**config.mk**
```make
export PLATFORM = ihp-sg13g2
export DESIGN_NAME = median_scan_ctrl
export DESIGN_NICKNAME = d
export VERILOG_FILES = /design/src/rtl/median_pkg.sv /design/src/rtl/median_addr_gen.sv /design/src/rtl/median_scan_ctrl.sv
export SDC_FILE = /design/constraint.sdc
export NUM_CORES = 1
export LEC_CHECK = 0
export ABC_AREA = 1
export BUFFER_PORTS_ARGS = -buffer_cell sg13g2_buf_2
export CORE_ASPECT_RATIO = 2
export CORE_UTILIZATION = 32
export DETAILED_ROUTE_END_ITERATION = 6
export HOLD_SLACK_MARGIN = 0.03
export SETUP_SLACK_MARGIN = 0.02
export SYNTH_ARGS = -nofsm -noshare
export SYNTH_HDL_FRONTEND = slang
export SYNTH_SLANG_ARGS = --single-unit
export TNS_END_PERCENT = 5
```
**constraint.sdc**
```tcl
create_clock -name clk -period 5.61 [get_ports clk]
set_clock_uncertainty 0.2 [all_clocks]
set_input_delay 0.2805 -clock clk [delete_from_list [all_inputs] [get_ports clk]]
set_output_delay 0.2805 -clock clk [all_outputs]
set_load 0.005 [all_outputs]
```
**src/rtl/median_pkg.sv**
```systemverilog
// Shared definitions for the median filter scan sequencer: FSM encoding,
// window geometry and 3x3 tap offset helpers.
package median_pkg;

   typedef enum logic [2:0] {
      S_IDLE    = 3'd0,
      S_FETCH   = 3'd1,
      S_DRAIN   = 3'd2,
      S_COMPUTE = 3'd3,
      S_WRITE   = 3'd4,
      S_ADVANCE = 3'd5,
      S_DONE    = 3'd6
   } state_t;

   localparam int         WIN_SIZE   = 9;
   localparam logic [3:0] TAP_LAST   = 4'd8;
   localparam logic [3:0] TAP_CENTRE = 4'd4;

   // Tap k walks the window row-major; offsets are in {-1, 0, +1}.
   function automatic int tap_dr(input logic [3:0] k);
      return int'(k) / 3 - 1;
   endfunction

   function automatic int tap_dc(input logic [3:0] k);
      return int'(k) % 3 - 1;
   endfunction

endpackage

```
**src/rtl/median_addr_gen.sv**
```systemverilog
// Combinational neighbour address: clamps (row+dr, col+dc) to the image so
// edges replicate, then forms row*WIDTH+col.
module median_addr_gen
   import median_pkg::*;
#(
   parameter int WIDTH  = 512,
   parameter int HEIGHT = 512,
   parameter int AW     = 18
) (
   input  logic [9:0]    row,
   input  logic [9:0]    col,
   input  logic [3:0]    k,
   output logic [AW-1:0] addr
);

   int r_c;
   int c_c;

   always_comb begin
      r_c = int'(row) + tap_dr(k);
      c_c = int'(col) + tap_dc(k);
      if (r_c < 0)
         r_c = 0;
      else if (r_c > HEIGHT - 1)
         r_c = HEIGHT - 1;
      if (c_c < 0)
         c_c = 0;
      else if (c_c > WIDTH - 1)
         c_c = WIDTH - 1;
      addr = AW'(r_c * WIDTH + c_c);
   end

endmodule

```
**src/rtl/median_scan_ctrl.sv**
```systemverilog
// Raster-scan sequencer: fetches each 3x3 window, hands it to the median core
// and writes the result back. States:
//   IDLE    | waiting for start
//   FETCH   | one read per cycle, taps k=0..8
//   DRAIN   | last read data lands in D8
//   COMPUTE | median core busy, window frozen
//   WRITE   | one output memory write
//   ADVANCE | step to next centre pixel or finish
//   DONE    | frame complete, done held until next start
module median_scan_ctrl
   import median_pkg::*;
#(
   parameter int WIDTH  = 512,
   parameter int HEIGHT = 512,
   parameter int AW     = 18
) (
   input  logic          clk,
   input  logic          rst,
   input  logic          start,
   output logic          rd_en_o,
   output logic [AW-1:0] rd_addr_o,
   input  logic [7:0]    rd_data_i,
   output logic [7:0]    D0,
   output logic [7:0]    D1,
   output logic [7:0]    D2,
   output logic [7:0]    D3,
   output logic [7:0]    D4,
   output logic [7:0]    D5,
   output logic [7:0]    D6,
   output logic [7:0]    D7,
   output logic [7:0]    D8,
   output logic          med_start_o,
   input  logic          med_done_i,
   input  logic [7:0]    med_pix_i,
   output logic          wr_en_o,
   output logic [AW-1:0] wr_addr_o,
   output logic [7:0]    wr_data_o,
   output logic [2:0]    State,
   output logic [9:0]    Row_o,
   output logic [9:0]    Col_o,
   output logic          done
);

   localparam logic [9:0] COL_LAST = 10'(WIDTH - 1);
   localparam logic [9:0] ROW_LAST = 10'(HEIGHT - 1);

   state_t        state_q, state_d;
   logic [3:0]    k_q, k_d;
   logic [9:0]    row_q, row_d, col_q, col_d;
   logic [AW-1:0] rd_addr_d, out_addr;
   logic          pend_q;
   logic [3:0]    pend_k_q;
   logic [7:0]    win_q [WIN_SIZE];

   // Read address is formed from next-state coordinates so the strobe and
   // address can be registered together with the state transition.
   median_addr_gen #(.WIDTH(WIDTH), .HEIGHT(HEIGHT), .AW(AW)) u_rd_addr (
      .row  (row_d),
      .col  (col_d),
      .k    (k_d),
      .addr (rd_addr_d)
   );

   median_addr_gen #(.WIDTH(WIDTH), .HEIGHT(HEIGHT), .AW(AW)) u_wr_addr (
      .row  (row_q),
      .col  (col_q),
      .k    (TAP_CENTRE),
      .addr (out_addr)
   );

   always_comb begin
      state_d = state_q;
      k_d     = k_q;
      row_d   = row_q;
      col_d   = col_q;
      case (state_q)
         S_IDLE, S_DONE: begin
            if (start) begin
               state_d = S_FETCH;
               k_d     = '0;
               row_d   = '0;
               col_d   = '0;
            end
         end
         S_FETCH: begin
            if (k_q == TAP_LAST)
               state_d = S_DRAIN;
            else
               k_d = k_q + 4'd1;
         end
         S_DRAIN:   state_d = S_COMPUTE;
         // The start cycle is skipped so a stale result cannot be taken.
         S_COMPUTE: if (!med_start_o && med_done_i) state_d = S_WRITE;
         S_WRITE:   state_d = S_ADVANCE;
         S_ADVANCE: begin
            k_d     = '0;
            state_d = S_FETCH;
            if (col_q < COL_LAST) begin
               col_d = col_q + 10'd1;
            end else begin
               col_d = '0;
               if (row_q < ROW_LAST)
                  row_d = row_q + 10'd1;
               else
                  state_d = S_DONE;
            end
         end
         default:   state_d = S_IDLE;
      endcase
   end

   always_ff @(posedge clk) begin
      if (rst) begin
         state_q     <= S_IDLE;
         k_q         <= '0;
         row_q       <= '0;
         col_q       <= '0;
         rd_en_o     <= 1'b0;
         rd_addr_o   <= '0;
         pend_q      <= 1'b0;
         pend_k_q    <= '0;
         for (int i = 0; i < WIN_SIZE; i++) win_q[i] <= '0;
         med_start_o <= 1'b0;
         wr_en_o     <= 1'b0;
         wr_addr_o   <= '0;
         wr_data_o   <= '0;
         done        <= 1'b0;
      end else begin
         state_q     <= state_d;
         k_q         <= k_d;
         row_q       <= row_d;
         col_q       <= col_d;
         rd_en_o     <= (state_d == S_FETCH);
         if (state_d == S_FETCH)
            rd_addr_o <= rd_addr_d;
         pend_q      <= rd_en_o;
         pend_k_q    <= k_q;
         if (pend_q)
            win_q[pend_k_q] <= rd_data_i;
         med_start_o <= (state_q == S_DRAIN);
         wr_en_o     <= (state_d == S_WRITE);
         if (state_q == S_COMPUTE && state_d == S_WRITE) begin
            wr_data_o <= med_pix_i;
            wr_addr_o <= out_addr;
         end
         done        <= (state_d == S_DONE);
      end
   end

   assign State = state_q;
   assign Row_o = row_q;
   assign Col_o = col_q;
   assign D0    = win_q[0];
   assign D1    = win_q[1];
   assign D2    = win_q[2];
   assign D3    = win_q[3];
   assign D4    = win_q[4];
   assign D5    = win_q[5];
   assign D6    = win_q[6];
   assign D7    = win_q[7];
   assign D8    = win_q[8];

endmodule

```
======== Word level (Yosys, flattened, before mapping) ========
Memories as Yosys holds them, arrays and structs flattened.
Cells that the tools add are included.
Widths: inputs -> output; s select.
word-level totals
  memories ................................ 1
  logic and storage cells ................. 83
  flip-flop bits (word level) ............. 80
  output and inout port bits .............. 143
  input bits .............................. 20
  RAM bits ................................ 72
operators by class
  multiplexer cells ....................... 32
  add/sub/neg operators ................... 9
  $lt $le $gt $ge ......................... 10
  equality and inequality tests ........... 10
  divide/modulo/power cells ............... 2
  reductions and logical operators ........ 6
memories
  memory  depth  width  rd ports  clocked after Yosys merged registers in  wr ports  line                    text
  win_q   9      8      9         0                                        9         median_scan_ctrl.sv:53  logic [7:0] win_q [WIN_SIZE];
operator list
  kind                   number
  $mux 10                7
  $add 11x32->32         2
  $gt 32x10->1 const B   2
  $lt 32x1->1 const B    2
  $sub 32x2->32 const B  2
  $pmux 10 s2            2
  $add 18x18->18         2
  $mux 18                2
  $mux 9                 4
  $div 5x3->32 const B   1
  $mod 5x3->32 const B   1
  $add 10x1->10 const B  2
  $gt 10x9->1 const B    2
  $lt 10x1->1 const B    2
  $lt 10x9->1 const B    2
  $pmux 3 s6             1
  $eq 3x3->1 const B     5
  $mux 3                 5
  $mux 4                 3
  $pmux 4 s3             1
  $mux 8                 1
  $reduce_or 8->1        1
  $eq 3x1->1 const B     2
  $eq 3x2->1 const B     2
  7 further kinds        13

======== Longest topological paths before layout ========
Gate-level depths: netlist of run 1.
  depth in word-level cells ............... 10
  depth in mapped cells ................... 29
  mapped depth without buffers ............ 29

======== By module ========
Synthesis of run 1 repeated with hierarchy kept, for this count alone.
unflattened totals
  cells, all modules ...................... 1057
  area, all modules ....................... 15483.9 µm²
modules (own cells, without submodules)
  module                       sequential area each (µm²)  area an instance (µm²)  times used  cells each
  median_scan_ctrl             7446.3                      12208.9                 1           726
  median_addr_gen (u_wr_addr)  0.0                         1672.9                  1           169
  median_addr_gen (u_rd_addr)  0.0                         1602.1                  1           162

======== Worst setup path before layout of run 1 ========
No wires, ideal clock.
  kind .................................... register to register
  start point ............................. reg col_q[1], in the netlist Col_o[1]
  end point ............................... reg rd_addr_o[17]
  clock period less this slack ............ 2.461 ns
  stages on the path, launching flop included .. 27
  arrival time ............................ 2.135 ns
  setup time .............................. 0.126 ns
  required time ........................... 5.284 ns
  path buffers ............................ 0
  setup slack ............................. 3.149 ns
  path through ............................ dfrbpq_1 > nand3_1 > nor2b_2 > nand2_2 > nor2b_2 > nand2_2 > nor2_2 > nand2_2 > nand2_2 > nand3_1 > nor2_2 > nand2_2 > nor2_2 > nand2b_2 > nand2b_1 > o21ai_1 > inv_4 > nor2_2 > nor2_1 > nor2_2 > nand3_1 > nand2_1 > nand2b_2 > nand2_2 > nand3_1 > nand2_1 > a21oi_2
on the way
  word-level cells in the longest chain between the ends .. 8
  elaborated cells between the ends (all ways) .. 21
  those cells by class .................... 4 x add/sub; 5 x order compare; 1 x eq/ne; 11 x mux
RTL lines
  what                                                 line                                            text
  start: declaration                                   median_scan_ctrl.sv:49                          logic [9:0] row_q, row_d, col_q, col_d;
  start signal: assignment                             median_scan_ctrl.sv:132                         col_q <= col_d;
  $add 10x1->10 / $lt 10x9->1 (equally long branches)  median_scan_ctrl.sv:99, median_scan_ctrl.sv:98
  $mux 10                                              median_scan_ctrl.sv:98                          if (col_q < COL_LAST) begin
  $pmux 10 s2                                          median_scan_ctrl.sv:76                          case (state_q)
  $add 11x32->32 (on tied branches)                    median_addr_gen.sv:21, median_addr_gen.sv:20
  $gt 32x10->1 (on tied branches)                      median_addr_gen.sv:28, median_addr_gen.sv:24
  $mux 18 / $mux 9 (equally long branches)             median_addr_gen.sv:28, median_addr_gen.sv:24
  $mux 18 / $mux 9 (equally long branches)             median_addr_gen.sv:26, median_addr_gen.sv:22
  $add 18x18->18                                       median_addr_gen.sv:30                           addr = AW'(r_c * WIDTH + c_c);
  end signal: assignment                               median_scan_ctrl.sv:135                         rd_addr_o <= rd_addr_d;
  end: declaration                                     median_scan_ctrl.sv:21                          output logic [AW-1:0] rd_addr_o,
Parallel ways exist; a longest one is shown, timed or not.
A chain may end at the register's enable or synchronous reset.

======== Worst setup path after layout of run 1 ========
  start point ............................. reg state_q[2], in the netlist State[2]
  end point ............................... reg rd_addr_o[4]
on the way
  word-level cells in the longest chain between the ends .. 10
  elaborated cells between the ends (all ways) .. 23
  those cells by class .................... 3 x add/sub; 1 x div; 2 x order compare; 7 x eq/ne; 8 x mux; 2 x reduce/logical
RTL lines
  what                                                  line                     text
  start: declaration                                    median_scan_ctrl.sv:47   state_t state_q, state_d;
  start signal: assignment                              median_scan_ctrl.sv:129  state_q <= state_d;
  $eq 3x3->1 / $logic_not 3->1 (equally long branches)  median_scan_ctrl.sv:76
  $reduce_or 2->1                                       median_scan_ctrl.sv:76
  $pmux 4 s3                                            median_scan_ctrl.sv:76
  $mod 5x3->32                                          median_pkg.sv:25         return int'(k) % 3 - 1;
  $sub 32x2->32                                         median_pkg.sv:25
  $add 11x32->32                                        median_addr_gen.sv:21    c_c = int'(col) + tap_dc(k);
  $gt 32x10->1                                          median_addr_gen.sv:28    else if (c_c > WIDTH - 1)
  $mux 18                                               median_addr_gen.sv:28
  $mux 18                                               median_addr_gen.sv:26    if (c_c < 0)
  $add 18x18->18                                        median_addr_gen.sv:30
Parallel ways exist; a longest one is shown, timed or not.

==> reports/metrics.csv, run 1 <==
metric,value,unit
status,finished with violations,
failing checks,max-fanout violations,
CTS tree,built,
routing usage on Metal2,18.33,%
"top cells by area, synth","dfrbpq_1 56%, nand2_1 10%, o21ai_1 7.9%",
Final period util,54.21,%
setup bufs post-CTS,0,
Logic pwr share,3.3,%
WP buf/inv,5,
Fin Hold WS,0.07031,ns
DRT antenna net count,0,
All-Layer GR Usage,7.018,%
DR iter-0 viols,253,
top post-synthesis cells by count,"183 x nand2_1, 152 x dfrbpq_1, 116 x o21ai_1",
clk sinks,152,
number of global-route vias before repair,6686,
DRC errors left,0,
Crit. End Element,flop,
#FFs+latches synth,152,
first-pass GRT wire length,45960,um
simple-gate share of the synthesized area,23.78,%
Pint,2.792,mW
min Tclk post-route,3.041,ns
max-fanout violation count,1,
fin. max-slew vios,0,
r2r startpoint,State[2],
most frequent cell after synthesis,nand2_1,
Clock power frac,51.8,%
flop2flop setup slack,2.57,ns
total core area,40690,um2
largest family of logic cells by synthesized area,simple AND/OR/NAND/NOR gates,
Metal4 WL,617,um
WP data arrival,3.00,ns
area delta synth->final,38.37,%
router iterations before antenna repair,4,
worst-path cell chain,inv_1 > nand2_1 > nand2_1 > nand2_2 > buf_1 > inv_1 > nor2_1 > inv_1 > o21ai_1 > nand3_1 > a21oi_2 > nand3_1 > nand2_1 > nand3_1 > nand2_2 > nand2_1 > nand2_1 > nand3_1 > nand2_2 > buf_1 > nand3_1 > nand2_1 > a21oi_1,
R2R cell count,23,
CP Depth,23,
synth warn,1,
cell count after synthesis,853,
share of layout cells above drive strength 1,19.86,%
Detailed Route WL,30290,um
Clock Tree Buf Depth,3,
Worst Path Required,5.57,ns
"Slowest-stage cell, CP",nor2_1,
unrepaired setup endpoints after global routing,no,
sequential power share,44.9,%
sw power,532.9,uW
FF-to-FF End,rd_addr_o[4],
Yosys cell types,29,
post-DP HPWL,23920,um
fmax,328.8,MHz
die width,179.2,um
n_diodes,0,
worst hold path type,reg -> reg,
CTS root buf,buf_16,
Synth top area share,55.98,%
Max Cap Viol,0,
mux contribution to synthesized area,0,%
final setup TNS,0,ns
VDD IR max,2.482,mV
post-placement cell area,15910,um2
IO buf count,162,
"Max FO, Critical Path",8,
Synth area leader,dfrbpq_1,
worst-skew pair later-pin latency,0.29,ns
Setup crit start,State[2],
post-CTS resize count,0,
Slew HR,79.85,%
element type at the critical path start,flop,
vias,6564,
crit path kind,reg -> reg,
LEAKAGE,1510,nW
H-tree level count,5,
Die Y,323.3,um
Via-to-Cell Ratio,5.277,
gpl congestion,0.4748,
cell area after layout,18410,um2
register area share after synthesis,55.98,%
"Hold Vio Cnt, Final",0,
Main synth FF type,dfrbpq_1,
Worst-path clk slew,0.02,ns
Slew @ Worst Pin,0.5052,ns
Switching Fraction,16.02,%
CTS Buf Count,49,
Metal4 Usage GRT,0,%
initial antenna violation count,0,
pin count of the biggest net entering global routing,17,
Total Die Area,57930,um2
Syn Area/Cell,15.59,um2
Final #Nets,1258,
post-DR wirelength/cell,24.35,um
crit-path most repeated cell,nand2_1,
Initial Util,32.69,%
CP max stage delay,0.29,ns
Ports,163,
Top Usage Layer GRT,Metal2,
grt Metal3 use,10.45,%
cell family with most CP delay,simple AND/OR/NAND/NOR gates,
xor/xnor share of the synthesized area,2.946,%
CP Capture Point,rd_addr_o[4],
TAP cells,0,
GR Overflow Total,0,
final setup vio count,0,
PwrDens,180.7,nW/um2
WL Metal2,16880,um
area fraction in compound gates after synthesis,12.11,%
Row Count,75,
mapped cell area,13300,um2
wire length on Metal3,12790,um
[area by class of cell]
type / count / area (um2)
inverters: 74 / 420.9
fillers: 2448 / 22280
clock buffers: 49 / 2223
multi-input cells: 591 / 5166
flip-flops and latches: 152 / 7446
clock inverters: 8 / 43.55
repair buffers: 218 / 2003
tie cells: 152 / 1103
[layer usage]
metal / vias to the layer above / share of wire (%)
Metal1: 3533 / -
Metal2: 2932 / 56
Metal3: 99 / 42
Metal4: 0 / 2.0
Metal5: - / 0
[logic make-up after synthesis]
logic type	count (synthesis)
flops	152
xor+xnor	27
buf+inv	109
other cells	1
simple gates	391
compound gates	173
[flip-flops by register name, indices dropped and copies added, names as in the netlist, 3 cells and up]
signal	flops
k_q	4
wr_data_o	8
State	3
wr_addr_o	18
win_q	72
Col_o	10
Row_o	10
rd_addr_o	18
pend_k_q	4
[stage by stage]
stage          total power [mW]  setup WS (ns)  std cells  util, %
6_report                  3.326          2.569       1244    45.24
5_1_grt                   3.405          2.164       1244    45.24
4_1_cts                   3.337          2.560       1244    45.24
3_5_place_dp              1.605          2.572       1173    39.10
3_3_place_gp              1.604          2.618       1173    39.10
2_1_floorplan             1.567          3.149       1004        -
[how the worst min path moves through the flow]
stage,from,to,slack [ns],cells after the start
floorplan,rd_en_o,pend_q,0.06,1
global placement,rd_en_o,pend_q,0.07,1
detailed placement,rd_en_o,pend_q,0.07,1
CTS,rd_data_i[7],win_q[3][7],0.04,3
global route,rd_data_i[7],win_q[3][7],0.03,3
finish,rd_en_o,pend_q,0.07,1
[cells in the final DEF (no fill, tap or decap), types with 12 or more instances in the layout]
cell type        n
tiehi          152
buf_2          162
nor2_1          72
buf_1           42
dlygate4sd3_1   14
nor3_1          25
o21ai_1        116
nor2b_1         12
xnor2_1         22
nand3_1         51
dfrbpq_1       152
buf_16          49
nand2_2         16
inv_1           78
a21oi_1         43
nand2_1        183
[worst reg2reg max path, stage by stage (launching register included)]
cell and delay [ns]:
dfrbpq_1 0.25, inv_1 0.09, nand2_1 0.05, nand2_1 0.06, nand2_2 0.04, buf_1 0.18
inv_1 0.12, nor2_1 0.29, inv_1 0.19, o21ai_1 0.16, nand3_1 0.16, a21oi_2 0.14
nand3_1 0.10, nand2_1 0.07, nand3_1 0.09, nand2_2 0.07, nand2_1 0.09, nand2_1 0.07
nand3_1 0.09, nand2_2 0.06, buf_1 0.14, nand3_1 0.11, nand2_1 0.05, a21oi_1 0.06
[power groups by stage]
stage	Combinational (mW)	Sequential, mW	Clock [mW]
after detailed placement	0.102	1.50	0
after global routing	0.124	1.49	1.79
final	0.109	1.49	1.72
after CTS	0.109	1.49	1.74
after floorplan	0.0654	1.50	0
after global placement	0.102	1.50	0
[timing repair]
item	4_1_cts	5_1_grt
endpoints found under the setup margin	0	0
hold buffers	14	0
endpoints found under the hold margin	17	0
Note: power is estimated with default switching activity, not from simulation.
==> inputs of run 2 (changes only) <==
- clock period: 5.61 -> 2.6 ns (I/O delays scaled with it)
==> run 2 against run 1 <==
The run ends with max-fanout violations, negative setup slack unresolved. Via count up 3.1%. Non-clock buffer count up 61. Largest power group unchanged. Combinational power grew 140%. Register-to-register slack got worse by 2.6 ns. Largest cell class unchanged.
==> reports/metrics.csv, run 2 (synthesis gave the netlist of run 1 again) <==
metric,value,unit
status,finished with violations,
failing checks,"max-fanout violations, negative setup slack",
die width,179.2,um
Detailed Route WL,31320,um
worst-skew pair later-pin latency,0.29,ns
most frequent cells in the layout,"169 x buf_2, 166 x nand2_1, 152 x tiehi, 149 x dfrbpq_1, 116 x o21ai_1",
H-tree level count,5,
"commonest non-fill, non-tap cell in the layout",buf_2,
Metal4 WL,840,um
crit path kind,reg -> reg,
Crit. End Element,flop,
GR Overflow Total,0,
max-fanout violation count,1,
CTS tree,built,
fmax,376.0,MHz
Initial Util,32.69,%
Max Cap Viol,0,
LEAKAGE,1479,nW
unrepaired setup endpoints after global routing,yes,
final setup vio count,5,
Final #Nets,1319,
Final period util,102.3,%
"Max FO, Critical Path",8,
min Tclk post-route,2.660,ns
share of layout cells above drive strength 1,21.84,%
element type at the critical path start,flop,
Largest regs,"win_q x72, rd_addr_o x18, wr_addr_o x18",
area delta synth->final,43.23,%
clk sinks,152,
"Most flops, register",win_q,
DR iter-0 viols,292,
final setup TNS,-0.2225,ns
wire length on Metal3,13020,um
PwrDens,377.4,nW/um2
gpl congestion,0.4834,
WP data arrival,2.62,ns
Ports,163,
Slew HR,83.73,%
cell area after layout,19050,um2
router iterations before antenna repair,5,
post-DP HPWL,24540,um
vias,6765,
CTS root buf,buf_16,
DRC errors left,0,
number of global-route vias before repair,6823,
Clock Tree Buf Depth,3,
Worst Path Required,2.56,ns
Row Count,75,
fin. max-slew vios,0,
post-DR wirelength/cell,24.00,um
worst hold path type,reg -> reg,
VDD IR max,7.313,mV
crit-path most repeated cell,nand2_2,
CTS Buf Count,49,
TAP cells,0,
Fin Hold WS,0.08608,ns
n_diodes,0,
CP max stage delay,0.17,ns
initial antenna violation count,0,
WL Metal2,17460,um
Slew @ Worst Pin,0.4079,ns
DRT antenna net count,0,
pin count of the biggest net entering global routing,17,
IO buf count,162,
"Hold Vio Cnt, Final",0,
Largest register FFs,72,
first-pass GRT wire length,47350,um
total core area,40690,um2
post-placement cell area,16250,um2
Worst-path clk slew,0.02,ns
Final Power,7.190,mW
Die Y,323.3,um
Total Die Area,57930,um2
Via-to-Cell Ratio,5.184,
min setup slack post-route,-0.05989,ns
"Slowest-stage cell, CP",dfrbpq_1,
"Core Util, Final",46.82,%
All-Layer GR Usage,7.260,%
-- run 2: changes by cell type in the layout (fill, tap and decap cells not counted), sizes merged --
cell,before,now
dlygate4sd3,14,19
buf,253,309
-- run 2: final cells by class --
type	instances	area, um2
Fill cell	2416	21640
Sequential cell	152	7452
Multi-Input combinational cell	591	5249
Timing Repair Buffer	279	2558
Clock buffer	49	2223
Tie cell	152	1103
Inverter	74	422.8
Clock inverter	8	43.55
-- run 2: layer usage --
metal	global-route usage (%)	vias to the layer above	share of wire (%)
Metal5	0	-	0
Metal4	0.007567	0	2.7
Metal3	10.70	127	42
Metal2	19.10	2986	56
Metal1	-	3652	-
-- run 2: through the flow --
step                worst slack [ns]  instances
global placement           -0.003522       1216
floorplan                     0.1394       1004
finish                      -0.05989       1305
CTS                         -0.03667       1300
detailed placement           -0.1176       1216
global route                 -0.3256       1305
-- run 2: repair_timing --
item	4_1_cts	5_1_grt
hold buffers	19	0
hold endpoints to repair	70	0
setup buffers	8	5
setup endpoints to repair	18	18
pin swaps	10	14
resized for setup	15	19
-- run 2: power breakdown --
| part | switching, mW | internal [mW] | total [mW] |
|---|---|---|---|
| combinational | 0.165 | 0.0960 | 0.261 |
| clock | 0.972 | 2.73 | 3.71 |
| sequential | 0.0105 | 3.21 | 3.22 |
| total | 1.15 | 6.04 | 7.19 |
-- run 2: final timing paths --
kind,startpoint,end,slack (ns),depth (start not counted)
worst max-delay path,Col_o[2],rd_addr_o[9],-0.06,26
worst min register to register,win_q[1][0],win_q[1][0],0.09,2
worst min-delay path,win_q[1][0],win_q[1][0],0.09,2
worst max register to register,Col_o[2],rd_addr_o[9],-0.06,26
-- run 2: worst max-delay path: cells and delay by family (launching register included) --
family,cells,cell delay (ns)
buffers and inverters,1,0.11
AND/OR/NAND/NOR,23,1.85
flip-flops,1,0.17
AO/OA/AOI/OAI,2,0.20
==> inputs of run 3 (changes only) <==
==> constraint.sdc (replaced) <==
create_clock -name clk -period 2.6 [get_ports clk]
set_clock_uncertainty 0.2 [all_clocks]
set_input_delay 0 -clock clk [delete_from_list [all_inputs] [get_ports clk]]
set_output_delay 0 -clock clk [all_outputs]
set_load 0.005 [all_outputs]
==> run 3 against run 2 <==
The flow still finishes with violations (max-fanout violations, negative setup slack). Fmax shrank 0.24%. Worst setup slack lost 0.0064 ns. Sequential power is essentially flat. Critical path type unchanged. Critical endpoint unchanged.
==> reports/metrics.csv, run 3 (synthesis gave the netlist of run 1 again) <==
metric,value,unit
Clock Tree Buf Depth,3,
DP Cell Count,1216,
fin cells,1307,
cell area after layout,19080,um2
WP data arrival,2.63,ns
post-DP HPWL,24540,um
"commonest non-fill, non-tap cell in the layout",buf_2,
GR Overflow Total,0,
All-Layer GR Usage,7.284,%
status,finished with violations,
first-pass GRT wire length,47490,um
Slew @ Worst Pin,0.4190,ns
Final #Nets,1321,
Worst-path clk slew,0.02,ns
Ports,163,
post-placement cell area,16250,um2
"Hold Vio Cnt, Final",0,
Final period util,102.6,%
DR iter-0 viols,301,
min setup slack post-route,-0.06630,ns
final setup TNS,-0.2375,ns
post-DR wirelength/cell,24.01,um
area delta synth->final,43.47,%
pin count of the biggest net entering global routing,17,
H-tree level count,5,
vias,6771,
most frequent cells in the layout,"169 x buf_2, 166 x nand2_1, 152 x tiehi, 149 x dfrbpq_1, 116 x o21ai_1",
CTS root buf,buf_16,
number of global-route vias before repair,6830,
CTS tree,built,
n_diodes,0,
sequential power share,44.8,%
initial antenna violation count,0,
Slew HR,83.29,%
gpl congestion,0.4834,
Largest register FFs,72,
"Slowest-stage cell, CP",dfrbpq_1,
Row Count,75,
Switching Fraction,15.94,%
failing checks,"max-fanout violations, negative setup slack",
"Max FO, Critical Path",8,
CTS Buf Count,49,
DRT antenna net count,0,
LEAKAGE,1478,nW
Final Power,7.189,mW
total core area,40690,um2
element type at the critical path start,flop,
router iterations before antenna repair,5,
Initial Util,32.69,%
IO buf count,162,
crit-path most repeated cell,nand2_2,
dpl ws,-0.1176,ns
TAP cells,0,
cell family with most CP delay,simple AND/OR/NAND/NOR gates,
share of layout cells above drive strength 1,21.81,%
Detailed Route WL,31380,um
Worst Path Required,2.56,ns
DRC errors left,0,
PwrDens,376.7,nW/um2
fill cell count,2412,
Total Die Area,57930,um2
unrepaired setup endpoints after global routing,yes,
worst hold path type,in -> reg,
Crit. End Element,flop,
fmax,375.1,MHz
CP max stage delay,0.17,ns
Logic pwr share,3.7,%
fin. max-slew vios,0,
Die Y,323.3,um
sw power,1.146,mW
Max Cap Viol,0,
"Most flops, register",win_q,
final setup vio count,6,
clk sinks,152,
Via-to-Cell Ratio,5.181,
die width,179.2,um
Largest regs,"win_q x72, rd_addr_o x18, wr_addr_o x18",
Clock power frac,51.6,%
min Tclk post-route,2.666,ns
max-fanout violation count,1,
worst-skew pair later-pin latency,0.29,ns
Pint,6.042,mW
WP buf/inv,1,
VDD IR max,7.314,mV
crit path kind,reg -> reg,
-- run 3: stage by stage --
stage / hold WS [ns] / util, %
6_report: 0.05890 / 46.90
5_1_grt: 0.03948 / 46.90
4_1_cts: 0.03066 / 46.63
3_5_place_dp: -0.02300 / 39.93
3_3_place_gp: -0.03055 / 39.93
2_1_floorplan: -0.1005 / -
-- run 3: layout make-up --
cell class | instances | area, um2 | share of cell area [%]
clock buffer | 49 | 2223 | 11.65
multi-input combinational | 591 | 5249 | 27.51
sequential | 152 | 7452 | 39.05
timing repair buffer | 281 | 2591 | 13.58
inverter | 74 | 422.8 | 2.215
tie | 152 | 1103 | 5.781
clock inverter | 8 | 43.55 | 0.2282
-- run 3: worst min-delay path: stages --
cell	delay, ns
dlygate4sd3_1	0.36
buf_2	0.07
inv_1	0.03
a21oi_1	0.05
-- run 3: routing by layer --
| metal | global-route usage [%] | vias to the layer above | wire (um) |
|---|---|---|---|
| Metal1 | - | 3653 | - |
| Metal2 | 19.20 | 2988 | 17640 |
| Metal3 | 10.70 | 130 | 12950 |
| Metal4 | 0.007567 | 0 | 790 |
| Metal5 | 0 | - | 0 |
-- run 3: what timing repair did --
item | in CTS | in global routing
setup buffers | 8 | 5
setup endpoints to repair | 18 | 18
gates cloned | 0 | 0
hold buffers | 21 | 0
gates resized for setup | 15 | 19
endpoints found under the hold margin | 99 | 0
pin swaps | 10 | 14
-- run 3: worst paths after layout --
| kind | startpoint | end | slack (ns) | cells past startpoint |
|---|---|---|---|---|
| worst min-delay path | med_pix_i[5] | wr_data_o[5] | 0.06 | 4 |
| worst max-delay path | Col_o[2] | rd_addr_o[9] | -0.07 | 26 |
| worst min register to register | win_q[0][6] | win_q[0][6] | 0.09 | 2 |
| worst max register to register | Col_o[2] | rd_addr_o[9] | -0.07 | 26 |
-- run 3: power groups by stage --
stage | clock [mW] | combinational [mW] | sequential, mW
floorplan | 0 | 0.141 | 3.24
global placement | 0 | 0.229 | 3.24
detailed placement | 0 | 0.230 | 3.24
CTS | 3.73 | 0.257 | 3.22
global route | 3.84 | 0.296 | 3.22
finish | 3.71 | 0.262 | 3.22
